[config.mk]
export PLATFORM = ihp-sg13g2
export DESIGN_NAME = uart_tx_8n1
export DESIGN_NICKNAME = d
export VERILOG_FILES = /design/src/rtl/uart_pkg.sv /design/src/rtl/uart_baud_tick.sv /design/src/rtl/uart_tx_8n1.sv
export SDC_FILE = /design/constraint.sdc
export NUM_CORES = 1
export LEC_CHECK = 0
export ABC_CLOCK_PERIOD_IN_PS = 2250
export BUFFER_PORTS_ARGS = -buffer_cell sg13g2_buf_2
export CORE_AREA = 20 20 83 86
export DETAILED_ROUTE_END_ITERATION = 10
export DIE_AREA = 0 0 103 106
export PLACE_DENSITY = 0.76
export SYNTH_ARGS = -nofsm -noshare
export SYNTH_HDL_FRONTEND = slang
export SYNTH_SLANG_ARGS = --single-unit
[constraint.sdc]
create_clock -name clk -period 2.25 [get_ports clk]
set_clock_uncertainty 0.05 [all_clocks]
set_input_delay 0.225 -clock clk [delete_from_list [all_inputs] [get_ports clk]]
set_output_delay 0.225 -clock clk [all_outputs]
set_load 0.02 [all_outputs]
[src/rtl/uart_pkg.sv]
// ============================================================================
// Module      : uart_pkg
// Description : Shared UART constants, state encoding and parity helper.
// Revision    : 1.0 - initial release
// ============================================================================
`default_nettype none

package uart_pkg;

    localparam int   UART_BAUD_DIV_DEFAULT = 104;
    localparam int   UART_DATA_BITS        = 8;
    localparam logic UART_STOP_LEVEL       = 1'b1;
    localparam logic UART_START_LEVEL      = 1'b0;

    typedef logic [2:0] uart_state_t;

    localparam uart_state_t c_ST_IDLE   = 3'd0;
    localparam uart_state_t c_ST_START  = 3'd1;
    localparam uart_state_t c_ST_DATA   = 3'd2;
    localparam uart_state_t c_ST_PARITY = 3'd3;
    localparam uart_state_t c_ST_STOP   = 3'd4;

    function automatic logic uart_even_parity(input logic [UART_DATA_BITS-1:0] data);
        return ^data;
    endfunction

endpackage

`default_nettype wire

[src/rtl/uart_baud_tick.sv]
// ============================================================================
// Module      : uart_baud_tick
// Description : Bit-period counter; one-cycle tick on the last cycle of a bit.
// Revision    : 1.0 - initial release
// ============================================================================
`default_nettype none

module uart_baud_tick #(
    parameter int BAUD_DIV = 104,
    parameter int CNT_W    = 8
) (
    input  logic clk,
    input  logic rst,
    input  logic i_restart,
    output logic o_tick
);

    localparam logic [CNT_W-1:0] c_LAST = CNT_W'(BAUD_DIV - 1);

    logic [CNT_W-1:0] r_cnt;

    assign o_tick = (r_cnt == c_LAST);

    always_ff @(posedge clk) begin
        if (rst || i_restart) begin
            r_cnt <= '0;
        end else if (o_tick) begin
            r_cnt <= '0;
        end else begin
            r_cnt <= r_cnt + 1'b1;
        end
    end

endmodule

`default_nettype wire

[src/rtl/uart_tx_8n1.sv]
// ============================================================================
// Module      : uart_tx_8n1
// Description : Valid/ready byte UART transmitter, 8N1 (8E1 when the
//               UART_TX_PARITY_EN macro is defined).
// Revision    : 1.0 - initial release
// ============================================================================
`default_nettype none

module uart_tx_8n1
    import uart_pkg::*;
#(
    parameter int BAUD_DIV = UART_BAUD_DIV_DEFAULT,
    parameter int CNT_W    = 8
) (
    input  logic       clk,
    input  logic       PMOD4,
    input  logic [7:0] tx_data,
    input  logic       tx_valid,
    output logic       tx_ready,
    output logic       tx_busy,
    output logic       RS232_Tx
);

`ifdef UART_TX_PARITY_EN
    localparam int c_BIT_W = 4;
`else
    localparam int c_BIT_W = 3;
`endif
    localparam logic [c_BIT_W-1:0] c_LAST_BIT = c_BIT_W'(UART_DATA_BITS - 1);

    uart_state_t        r_state;
    uart_state_t        w_state_next;
    logic [7:0]         r_shift;
    logic [c_BIT_W-1:0] r_bit_cnt;
    logic               w_tick;
    logic               w_accept;
    logic               w_restart;
`ifdef UART_TX_PARITY_EN
    logic               r_parity;
`endif

    assign w_accept  = tx_valid & tx_ready;
    // Hold the bit timer at zero while idle so START gets a full bit period.
    assign w_restart = (r_state == c_ST_IDLE);

    uart_baud_tick #(
        .BAUD_DIV (BAUD_DIV),
        .CNT_W    (CNT_W)
    ) u_baud_tick (
        .clk       (clk),
        .rst       (PMOD4),
        .i_restart (w_restart),
        .o_tick    (w_tick)
    );

    always_ff @(posedge clk) begin
        if (PMOD4) begin
            r_state <= c_ST_IDLE;
        end else begin
            r_state <= w_state_next;
        end
    end

    always_comb begin
        w_state_next = r_state;
        case (r_state)
            c_ST_IDLE:   if (w_accept) w_state_next = c_ST_START;
            c_ST_START:  if (w_tick)   w_state_next = c_ST_DATA;
            c_ST_DATA: begin
                if (w_tick && (r_bit_cnt == c_LAST_BIT)) begin
`ifdef UART_TX_PARITY_EN
                    w_state_next = c_ST_PARITY;
`else
                    w_state_next = c_ST_STOP;
`endif
                end
            end
`ifdef UART_TX_PARITY_EN
            c_ST_PARITY: if (w_tick)   w_state_next = c_ST_STOP;
`endif
            c_ST_STOP:   if (w_tick)   w_state_next = c_ST_IDLE;
            default:                   w_state_next = c_ST_IDLE;
        endcase
    end

    always_ff @(posedge clk) begin
        if (PMOD4) begin
            r_shift   <= '0;
            r_bit_cnt <= '0;
`ifdef UART_TX_PARITY_EN
            r_parity  <= 1'b0;
`endif
        end else if (w_accept) begin
            r_shift   <= tx_data;
            r_bit_cnt <= '0;
`ifdef UART_TX_PARITY_EN
            r_parity  <= uart_even_parity(tx_data);
`endif
        end else if ((r_state == c_ST_DATA) && w_tick) begin
            r_shift   <= r_shift >> 1;
            r_bit_cnt <= r_bit_cnt + 1'b1;
        end
    end

    always_comb begin
        tx_ready = (r_state == c_ST_IDLE);
        tx_busy  = ~tx_ready;
        RS232_Tx = UART_STOP_LEVEL;
        case (r_state)
            c_ST_START:  RS232_Tx = UART_START_LEVEL;
            c_ST_DATA:   RS232_Tx = r_shift[0];
`ifdef UART_TX_PARITY_EN
            c_ST_PARITY: RS232_Tx = r_parity;
`endif
            default:     RS232_Tx = UART_STOP_LEVEL;
        endcase
    end

endmodule

`default_nettype wire

==> impl_metrics.ini, run 1 <==
[status]
status = finished clean

[pwr]
power.internal_w = 0.000608
clkPwrFrac_pct = 17.7
switching_share_pct = 16.1
p_per_area_nw_per_um2 = 298
p_leak_nw = 91.9
vdd_drop_max_mv = 1.48
power.switching_w = 0.000116
power_frac_comb_pct = 7.0
p_seq_share_pct = 75.4

[worst_setup_path]
critPathMaxFanout = 7
cp_num_buf_inv = 3
crit_type = flop to output port
slowest_stage = nor3_1
cp.arrival_ns = 1.16
cpLargestDelayFamily = buffers and inverters
ff2ff_setup_slack_ns = 0.90
required_ns = 1.98
r2r_start = r_state[0]
crit_chain = nor3_1, buf_1, inv_1, buf_2
end_kind = output port
rr_worst_depth = 5
critPathMaxStageDelay_ns = 0.32
r2r-end = r_shift[2]
startpoint_type = flop

[routing]
viasPerCell = 5.66
drtIter0Drc = 94
vias = 956
final_antenna_net_count = 0
dr.pass1.iters = 4
wl_per_cell_um = 19.7
wl_metal3_um = 1230
route.detailed.drc = 0
wl_um = 3330
wl_metal4_um = 105
metal2_length_um = 1990

[timing]
rsz0062_at_grt = false
drv_fanout = 0
hold_violations = 0
relSlewSlack_pct = 85.9
fin_setup_tns_ns = 0
post-route-min-period_ns = 1.44
maxSlewViolCount = 0
setup_viol = 0
fmax_ghz = 0.696
tightest_slew_ns = 0.353
period_share_pct = 63.9

[floorplan]
pin_count = 14
initial_core_util_pct = 55.6
taps = 0
die_h_um = 106
fp-row-count = 16
coreArea_sq_um = 3770
dieArea_sq_um = 10900
dieWidth_um = 103

[finish]
syn_to_final_growth_pct = 15.7
drive_gt1_share_pct = 11.8
fin_cells = 169
nets = 180
diodes = 0
mostFrequentLayoutCells = dfrbpq_1, tiehi, buf_2, inv_1

[run]
cap_violations = 0

[place]
io_buffers = 13
routabilityCongestion = 0.467
dp_hpwl_um = 2640
placed_cells = 162

[clocking]
h-tree-depth = 2
clockBufferDepth = 2
clk_pin_slew_ns = 0.07
cts_buffers = 5
cts_resized = 0
cts.sinks = 22
cts_tree = done
clock_latency_ns = 0.20
hold_buffers = 0
postCtsSetupRepairBufs = 0
cts_root_buf = buf_2

[worst_hold_path]
min_path_type = input pin to flop
holdPathStages = 2
worstHoldStart = PMOD4
min_to = r_bit_cnt[0]

[synth]
syn-instance-count = 127
ys_ff_latch = 22
yosys_warnings = 1
syn_area_sq_um = 2100
avgSynthCellArea_sq_um = 16.5
synth_flop_cell = dfrbpq_1
ys_types = 28
ys_seq_area_share_pct = 51.4

[grt]
grt-ovfl-total = 0
grt_max_degree = 9
first_global_vias = 942
grt_usage_pct = 4.59
grt_pass1_wl_um = 5420
antenna_found_initial = 0
-- flip-flops by register name, summed over array words and instances, names as in the netlist --
register and count:
r_shift 8, u_baud_tick.r_cnt 8, r_bit_cnt 3, r_state 3
-- per-layer routing --
layer   part of all wire [%]  up-vias  GRT usage, %
Metal5                     0        -             0
Metal1                     -      525             -
Metal4                   3.2        0             0
Metal2                    60      417          13.7
Metal3                    37       14          5.86
-- through the flow --
step                cell area, sq um  power (W)  utilization [%]  hold slack, ns  worst slack [ns]
floorplan                       2250   0.000587                -           0.212              1.14
global route                    2430   0.000750             64.3           0.106             0.682
detailed placement              2370   0.000606             62.8           0.234             0.932
finish                          2430   0.000724             64.3           0.121             0.813
global placement                2370   0.000605             62.8           0.226             0.962
CTS                             2430   0.000730             64.3           0.109             0.795
-- cells by family after synthesis --
| group | Yosys count | share of synthesized area [%] |
|---|---|---|
| other cells | 1 | 0.346 |
| mux | 2 | 1.73 |
| compound gates | 28 | 13.8 |
| simple gates | 51 | 23.1 |
| xor+xnor | 7 | 4.84 |
| buf+inv | 16 | 4.76 |
| flops | 22 | 51.4 |
-- cell type report --
cell class / instances / area (sq um)
inverter: 11 / 59.9
tie: 22 / 160
clock inverter: 2 / 10.9
timing repair buffer: 19 / 161
fill: 196 / 1350
clock buffer: 5 / 45.4
sequential: 22 / 1080
multi-input combinational: 88 / 913
-- worst max-delay path by stage --
stage,from,end,slack [ns],cells past startpoint
final,r_state[0],tx_busy,0.81,4
after detailed placement,r_state[0],r_shift[2],0.93,5
after floorplan,u_baud_tick.r_cnt[0],r_state[2],1.14,5
after global placement,r_state[0],r_shift[1],0.96,5
after global routing,r_state[0],tx_busy,0.68,4
after CTS,r_state[0],tx_busy,0.79,4
-- power groups by stage --
| stage | logic (W) | registers, W | clock network [W] |
|---|---|---|---|
| floorplan | 0.0000333 | 0.000554 | 0 |
| global placement | 0.0000496 | 0.000555 | 0 |
| detailed placement | 0.0000503 | 0.000555 | 0 |
| CTS | 0.0000505 | 0.000545 | 0.000134 |
| global route | 0.0000578 | 0.000545 | 0.000148 |
| finish | 0.0000506 | 0.000546 | 0.000128 |
-- Yosys cell counts (3+ instances only) --
| library cell | instances | share of area, % |
|---|---|---|
| dfrbpq_1 | 22 | 51 |
| inv_1 | 11 | 2.9 |
| a21oi_1 | 10 | 4.3 |
| o21ai_1 | 10 | 4.3 |
| nor2_1 | 9 | 3.1 |
| nor3_1 | 8 | 3.5 |
| a221oi_1 | 6 | 4.2 |
| nand3_1 | 6 | 2.6 |
| nand2b_1 | 5 | 2.2 |
| xor2_1 | 5 | 3.5 |
| nand2_1 | 4 | 1.4 |
| and2_1 | 3 | 1.3 |
| buf_1 | 3 | 1.0 |
| nor2b_1 | 3 | 1.3 |
| or2_1 | 3 | 1.3 |
No activity file was read; power rests on OpenSTA's default activity.
==> run 2: changes to the inputs <==
--- a/config.mk
+++ b/config.mk
@@ -5,12 +5,13 @@
 export SDC_FILE = /design/constraint.sdc
 export NUM_CORES = 1
 export LEC_CHECK = 0
-export ABC_CLOCK_PERIOD_IN_PS = 2250
+export ABC_AREA = 1
+export ABC_CLOCK_PERIOD_IN_PS = 1500
 export BUFFER_PORTS_ARGS = -buffer_cell sg13g2_buf_2
 export CORE_AREA = 20 20 83 86
 export DETAILED_ROUTE_END_ITERATION = 10
 export DIE_AREA = 0 0 103 106
-export PLACE_DENSITY = 0.76
+export PLACE_DENSITY = 0.74
 export SYNTH_ARGS = -nofsm -noshare
 export SYNTH_HDL_FRONTEND = slang
 export SYNTH_SLANG_ARGS = --single-unit
==> constraint.sdc (replaced) <==
create_clock -name clk -period 1.5 [get_ports clk]
set_clock_uncertainty 0.05 [all_clocks]
set_input_delay 0.15 -clock clk [delete_from_list [all_inputs] [get_ports clk]]
set_output_delay 0.15 -clock clk [all_outputs]
set_load 0.02 [all_outputs]
==> run 2 against run 1 <==
  * Cell count up 3.0%
  * Largest power group unchanged
  * Via count down 3.9%
  * Critical path type is now flop to flop
  * Sequential cell count unchanged
  * Sequential share of layout area up 1.5 points
  * Total power up 50%
==> impl_metrics.ini, run 2 <==
[worst_hold_path]
min_to = r_state[0]
min_path_type = input pin to flop
worstHoldStart = PMOD4
holdPathStages = 2

[pwr]
vdd_drop_max_mv = 3.15
p_leak_nw = 93.3
p_per_area_nw_per_um2 = 462
p_total_w = 0.00109

[floorplan]
pin_count = 14
coreArea_sq_um = 3770
initial_core_util_pct = 53.7
dieArea_sq_um = 10900
taps = 0
dieWidth_um = 103
fp-row-count = 16
die_h_um = 106

[synth]
syn_area_sq_um = 2030
synth.largest_area_cell = dfrbpq_1
synthTopCellsByCount = dfrbpq_1, nor2_1, nand2_1
synth_area_leaders = dfrbpq_1, nor2_1, nor3_1
synth_flop_cell = dfrbpq_1
yosys.area.top_type_share_pct = 53.1
yosysMostFrequentCell = dfrbpq_1
ys_ff_latch = 22
avgSynthCellArea_sq_um = 15.1
syn-instance-count = 134
yosys_warnings = 1
ys_types = 22
ys_seq_area_share_pct = 53.1

[grt]
grt_usage_pct = 4.29
grt_pass1_wl_um = 5040
first_global_vias = 914
grt-ovfl-total = 0
grt_max_degree = 9
antenna_found_initial = 0

[routing]
wl_metal3_um = 1470
vias = 919
wl_um = 3120
wl_per_cell_um = 17.9
final_antenna_net_count = 0
viasPerCell = 5.28
wl_metal4_um = 39
dr.pass1.iters = 4
route.detailed.drc = 0
drtIter0Drc = 82
metal2_length_um = 1610

[clocking]
cts.sinks = 22
h-tree-depth = 2
clk_pin_slew_ns = 0.07
cts_buffers = 5
cts_root_buf = buf_2
postCtsSetupRepairBufs = 0
clockBufferDepth = 2
cts_resized = 0
hold_buffers = 0
cts_tree = done
clock_latency_ns = 0.20

[worst_setup_path]
crit_type = flop to flop
ff2ff_setup_slack_ns = 0.20
critPathMaxFanout = 7
end_kind = flop
cp.arrival_ns = 1.34
r2r-end = r_shift[7]
startpoint_type = flop
rr_worst_depth = 7
r2r_start = r_state[1]
required_ns = 1.54
startpoint = r_state[1]

[finish]
post-route-util_pct = 62.2
drive_gt1_share_pct = 19.0
mostFrequentLayoutCells = dfrbpq_1, tiehi, nor2_1, buf_2
nets = 185
diodes = 0
design_area_sq_um = 2350
reg_top3 = r_shift: 8 flops, u_baud_tick.r_cnt: 8 flops
fill_cells = 223
syn_to_final_growth_pct = 15.7

[timing]
tightest_slew_ns = 0.322
hold_violations = 0
maxSlewViolCount = 0
rsz0062_at_grt = false
relSlewSlack_pct = 87.2
post-route-min-period_ns = 1.30
period_share_pct = 86.8
fin_setup_tns_ns = 0
fmax_ghz = 0.768
setup_viol = 0
drv_fanout = 0

[status]
status = finished clean

[run]
cap_violations = 0

[place]
routabilityCongestion = 0.495
postPlaceCellArea_sq_um = 2290
dp_hpwl_um = 2500
io_buffers = 13
-- run 2: changes by cell type after synthesis, sizes merged, moves of 4 or more --
cell,before,now
o21ai,10,5
inv,11,17
a221oi,6,0
xor2,5,0
nand2,4,20
nor3,8,16
nor2,9,22
buf,5,1
-- run 2: how the worst max path moves through the flow --
stage,to,slack (ns),cells after the start
after global placement,r_shift[7],0.24,7
after floorplan,r_shift[4],0.29,7
final,r_shift[7],0.20,7
after detailed placement,r_shift[7],0.21,7
after global routing,r_shift[3],0.08,6
after CTS,r_shift[7],0.19,7
-- run 2: kinds of logic (layout without fill, tap and decap cells) --
kind of cell	Yosys count	after routing	share of synthesized area, %
simple gates	75	75	32.1
flops	22	22	53.1
buf+inv	18	37	5.46
compound gates	17	17	7.96
other cells	1	22	0.358
mux	1	1	0.984
-- run 2: area by class of cell --
| cell class | count | area (sq um) | area share, % |
|---|---|---|---|
| multi-input combinational | 93 | 833 | 35.5 |
| sequential | 22 | 1080 | 45.9 |
| timing repair buffer | 13 | 118 | 5.02 |
| clock buffer | 5 | 45.4 | 1.93 |
| inverter | 17 | 103 | 4.40 |
| clock inverter | 2 | 10.9 | 0.464 |
| tie | 22 | 160 | 6.80 |
-- run 2: stage by stage --
| stage | worst slack (ns) | hold WS (ns) | instances |
|---|---|---|---|
| 2_1_floorplan | 0.295 | 0.153 | 155 |
| 3_3_place_gp | 0.235 | 0.224 | 167 |
| 3_5_place_dp | 0.215 | 0.229 | 167 |
| 4_1_cts | 0.193 | 0.0737 | 174 |
| 5_1_grt | 0.0782 | 0.0633 | 174 |
| 6_report | 0.198 | 0.0772 | 174 |
-- run 2: layer usage --
layer | share of wire [%] | up-vias | global-route usage, %
Metal4 | 1.3 | 0 | 0
Metal5 | 0 | - | 0
Metal2 | 52 | 400 | 10.5
Metal1 | - | 507 | -
Metal3 | 47 | 12 | 7.14
-- run 2: report_power, final --
group | switching [W] | internal (W) | total (W)
Sequential | 0.00000714 | 0.000809 | 0.000817
Clock | 0.000126 | 0.0000708 | 0.000197
Combinational | 0.0000451 | 0.0000272 | 0.0000723
-- run 2: critical path: stages, from the launching register on --
cell      delay (ns)
dfrbpq_1        0.23
inv_4           0.04
nor3_2          0.15
nand3_1         0.33
nand2_2         0.16
inv_1           0.09
a22oi_1         0.09
nor2_1          0.04
==> run 3: changes to the inputs <==
--- a/config.mk
+++ b/config.mk
@@ -6,12 +6,13 @@
 export NUM_CORES = 1
 export LEC_CHECK = 0
 export ABC_AREA = 1
-export ABC_CLOCK_PERIOD_IN_PS = 1500
+export ABC_CLOCK_PERIOD_IN_PS = 1400
 export BUFFER_PORTS_ARGS = -buffer_cell sg13g2_buf_2
-export CORE_AREA = 20 20 83 86
+export CORE_AREA = 18 18 81 84
 export DETAILED_ROUTE_END_ITERATION = 10
-export DIE_AREA = 0 0 103 106
+export DIE_AREA = 0 0 99 102
 export PLACE_DENSITY = 0.74
 export SYNTH_ARGS = -nofsm -noshare
 export SYNTH_HDL_FRONTEND = slang
 export SYNTH_SLANG_ARGS = --single-unit
+export TNS_END_PERCENT = 20
==> constraint.sdc (replaced) <==
create_clock -name clk -period 1.4 [get_ports clk]
set_clock_uncertainty 0.05 [all_clocks]
set_input_delay 0.14 -clock clk [delete_from_list [all_inputs] [get_ports clk]]
set_output_delay 0.14 -clock clk [all_outputs]
set_load 0.02 [all_outputs]
==> run 3 against run 2 <==
  * Sequential share of layout area unchanged
  * Non-clock buffer count unchanged
  * Cell count unchanged
  * Via count up 0.44%
  * Critical path depth up 1
  * First-iteration DRC count down 34%
  * Largest cell class unchanged
  * Highest routed layer unchanged
==> impl_metrics.ini, run 3 (synthesis results as in run 2) <==
[clocking]
postCtsSetupRepairBufs = 0
cts_resized = 0
clock_latency_ns = 0.20
cts_root_buf = buf_2
h-tree-depth = 2
cts.sinks = 22
hold_buffers = 0
cts_buffers = 5
cts_tree = done
clk_pin_slew_ns = 0.07
clockBufferDepth = 2

[finish]
seq_area_sq_um = 1080
fin_cells = 174
fill_cells = 224
nets = 185
reg_top3 = r_shift: 8 flops, u_baud_tick.r_cnt: 8 flops
multi_input_area_sq_um = 833
syn_to_final_growth_pct = 15.7
mostFrequentLayoutCells = dfrbpq_1, tiehi, nor2_1, buf_2
drive_gt1_share_pct = 19.0
diodes = 0

[worst_setup_path]
crit_type = flop to flop
r2r_start = r_state[1]
ff2ff_setup_slack_ns = 0.14
worstSetupEndpoint = r_bit_cnt[1]
startpoint_type = flop
cp.arrival_ns = 1.29
rr_worst_depth = 8
required_ns = 1.43
critPathMaxFanout = 6
end_kind = flop
r2r-end = r_bit_cnt[1]
startpoint = r_state[1]

[routing]
wl_per_cell_um = 17.7
wl_metal4_um = 131
wl_metal3_um = 1320
drtIter0Drc = 54
vias = 923
final_antenna_net_count = 0
route.detailed.drc = 0
wl_um = 3080
metal2_length_um = 1620
viasPerCell = 5.30
dr.pass1.iters = 4

[grt]
grtUsagemetal2_pct = 12.1
grt_util_metal4_pct = 0.329
busiest_layer = Metal2
grt_use_metal3_pct = 7.17
grt_pass1_wl_um = 5210
grt-ovfl-total = 0
grt_usage_pct = 4.77
grt_max_degree = 9
first_global_vias = 967
antenna_found_initial = 0

[place]
placed_cells = 167
dp_hpwl_um = 2460
routabilityCongestion = 0.470
io_buffers = 13

[pwr]
p_seq_share_pct = 75.1
p_total_w = 0.00116
power.internal_w = 0.000972
p_per_area_nw_per_um2 = 496
power_frac_comb_pct = 6.7
p_leak_nw = 111
power.switching_w = 0.000192
switching_share_pct = 16.5
clkPwrFrac_pct = 18.2
vdd_drop_max_mv = 3.27

[status]
status = finished clean

[floorplan]
taps = 0
fp-row-count = 17
coreArea_sq_um = 4010
pin_count = 14
initial_core_util_pct = 50.6
dieWidth_um = 99
die_h_um = 102
dieArea_sq_um = 10100

[timing]
maxSlewViolCount = 0
fin_setup_tns_ns = 0
tightest_slew_ns = 0.307
relSlewSlack_pct = 87.7
drv_fanout = 0
rsz0062_at_grt = false
setup_viol = 0
hold_violations = 0
period_share_pct = 90.1
post-route-min-period_ns = 1.26
hold_slack_ns = 0.0609
fmax_ghz = 0.793

[worst_hold_path]
worstHoldStart = PMOD4
min_path_type = input pin to flop

[run]
cap_violations = 0
==> run 3: cell counts in the layout (fill, tap and decap cells not counted) <==
No cell type changed its count.
==> run 3: worst min-delay path by stage <==
| stage | endpoint | slack [ns] | cells past startpoint |
|---|---|---|---|
| CTS | r_shift[0] | 0.06 | 2 |
| global placement | u_baud_tick.r_cnt[0] | 0.23 | 1 |
| global route | r_state[0] | 0.05 | 2 |
| detailed placement | u_baud_tick.r_cnt[0] | 0.23 | 1 |
| floorplan | r_shift[0] | 0.14 | 1 |
| finish | r_state[0] | 0.06 | 2 |
==> run 3: critical path, cell delays in order, from the launching register on <==
cell      delay [ns]
dfrbpq_1        0.23
inv_4           0.05
nor3_2          0.15
nand3_1         0.32
inv_2           0.11
nand2_2         0.07
inv_1           0.06
nor2_1          0.05
nor3_2          0.06
==> run 3: power by group through the flow <==
stage / clock network [W] / logic, W / registers (W)
2_1_floorplan: 0 / 0.0000514 / 0.000889
3_3_place_gp: 0 / 0.0000751 / 0.000891
3_5_place_dp: 0 / 0.0000772 / 0.000891
4_1_cts: 0.000219 / 0.0000773 / 0.000874
5_1_grt: 0.000244 / 0.0000882 / 0.000874
6_report: 0.000212 / 0.0000776 / 0.000875
==> run 3: final cells by class <==
cell class	instances	area share [%]
Sequential cell	22	45.9
Clock buffer	5	1.93
Inverter	17	4.40
Tie cell	22	6.80
Multi-Input combinational cell	93	35.5
Timing Repair Buffer	13	5.02
Clock inverter	2	0.464
==> run 3: layer usage <==
metal / share of wire, % / vias up
Metal1: - / 509
Metal2: 53 / 390
Metal3: 43 / 24
Metal4: 4.3 / 0
Metal5: 0 / -
==> run 3: through the flow <==
| step | util [%] | area (sq um) | worst slack, ns |
|---|---|---|---|
| 2_1_floorplan | - | 2180 | 0.195 |
| 3_3_place_gp | 57.1 | 2290 | 0.148 |
| 3_5_place_dp | 57.1 | 2290 | 0.160 |
| 4_1_cts | 58.6 | 2350 | 0.130 |
| 5_1_grt | 58.6 | 2350 | 0.0137 |
| 6_report | 58.6 | 2350 | 0.139 |
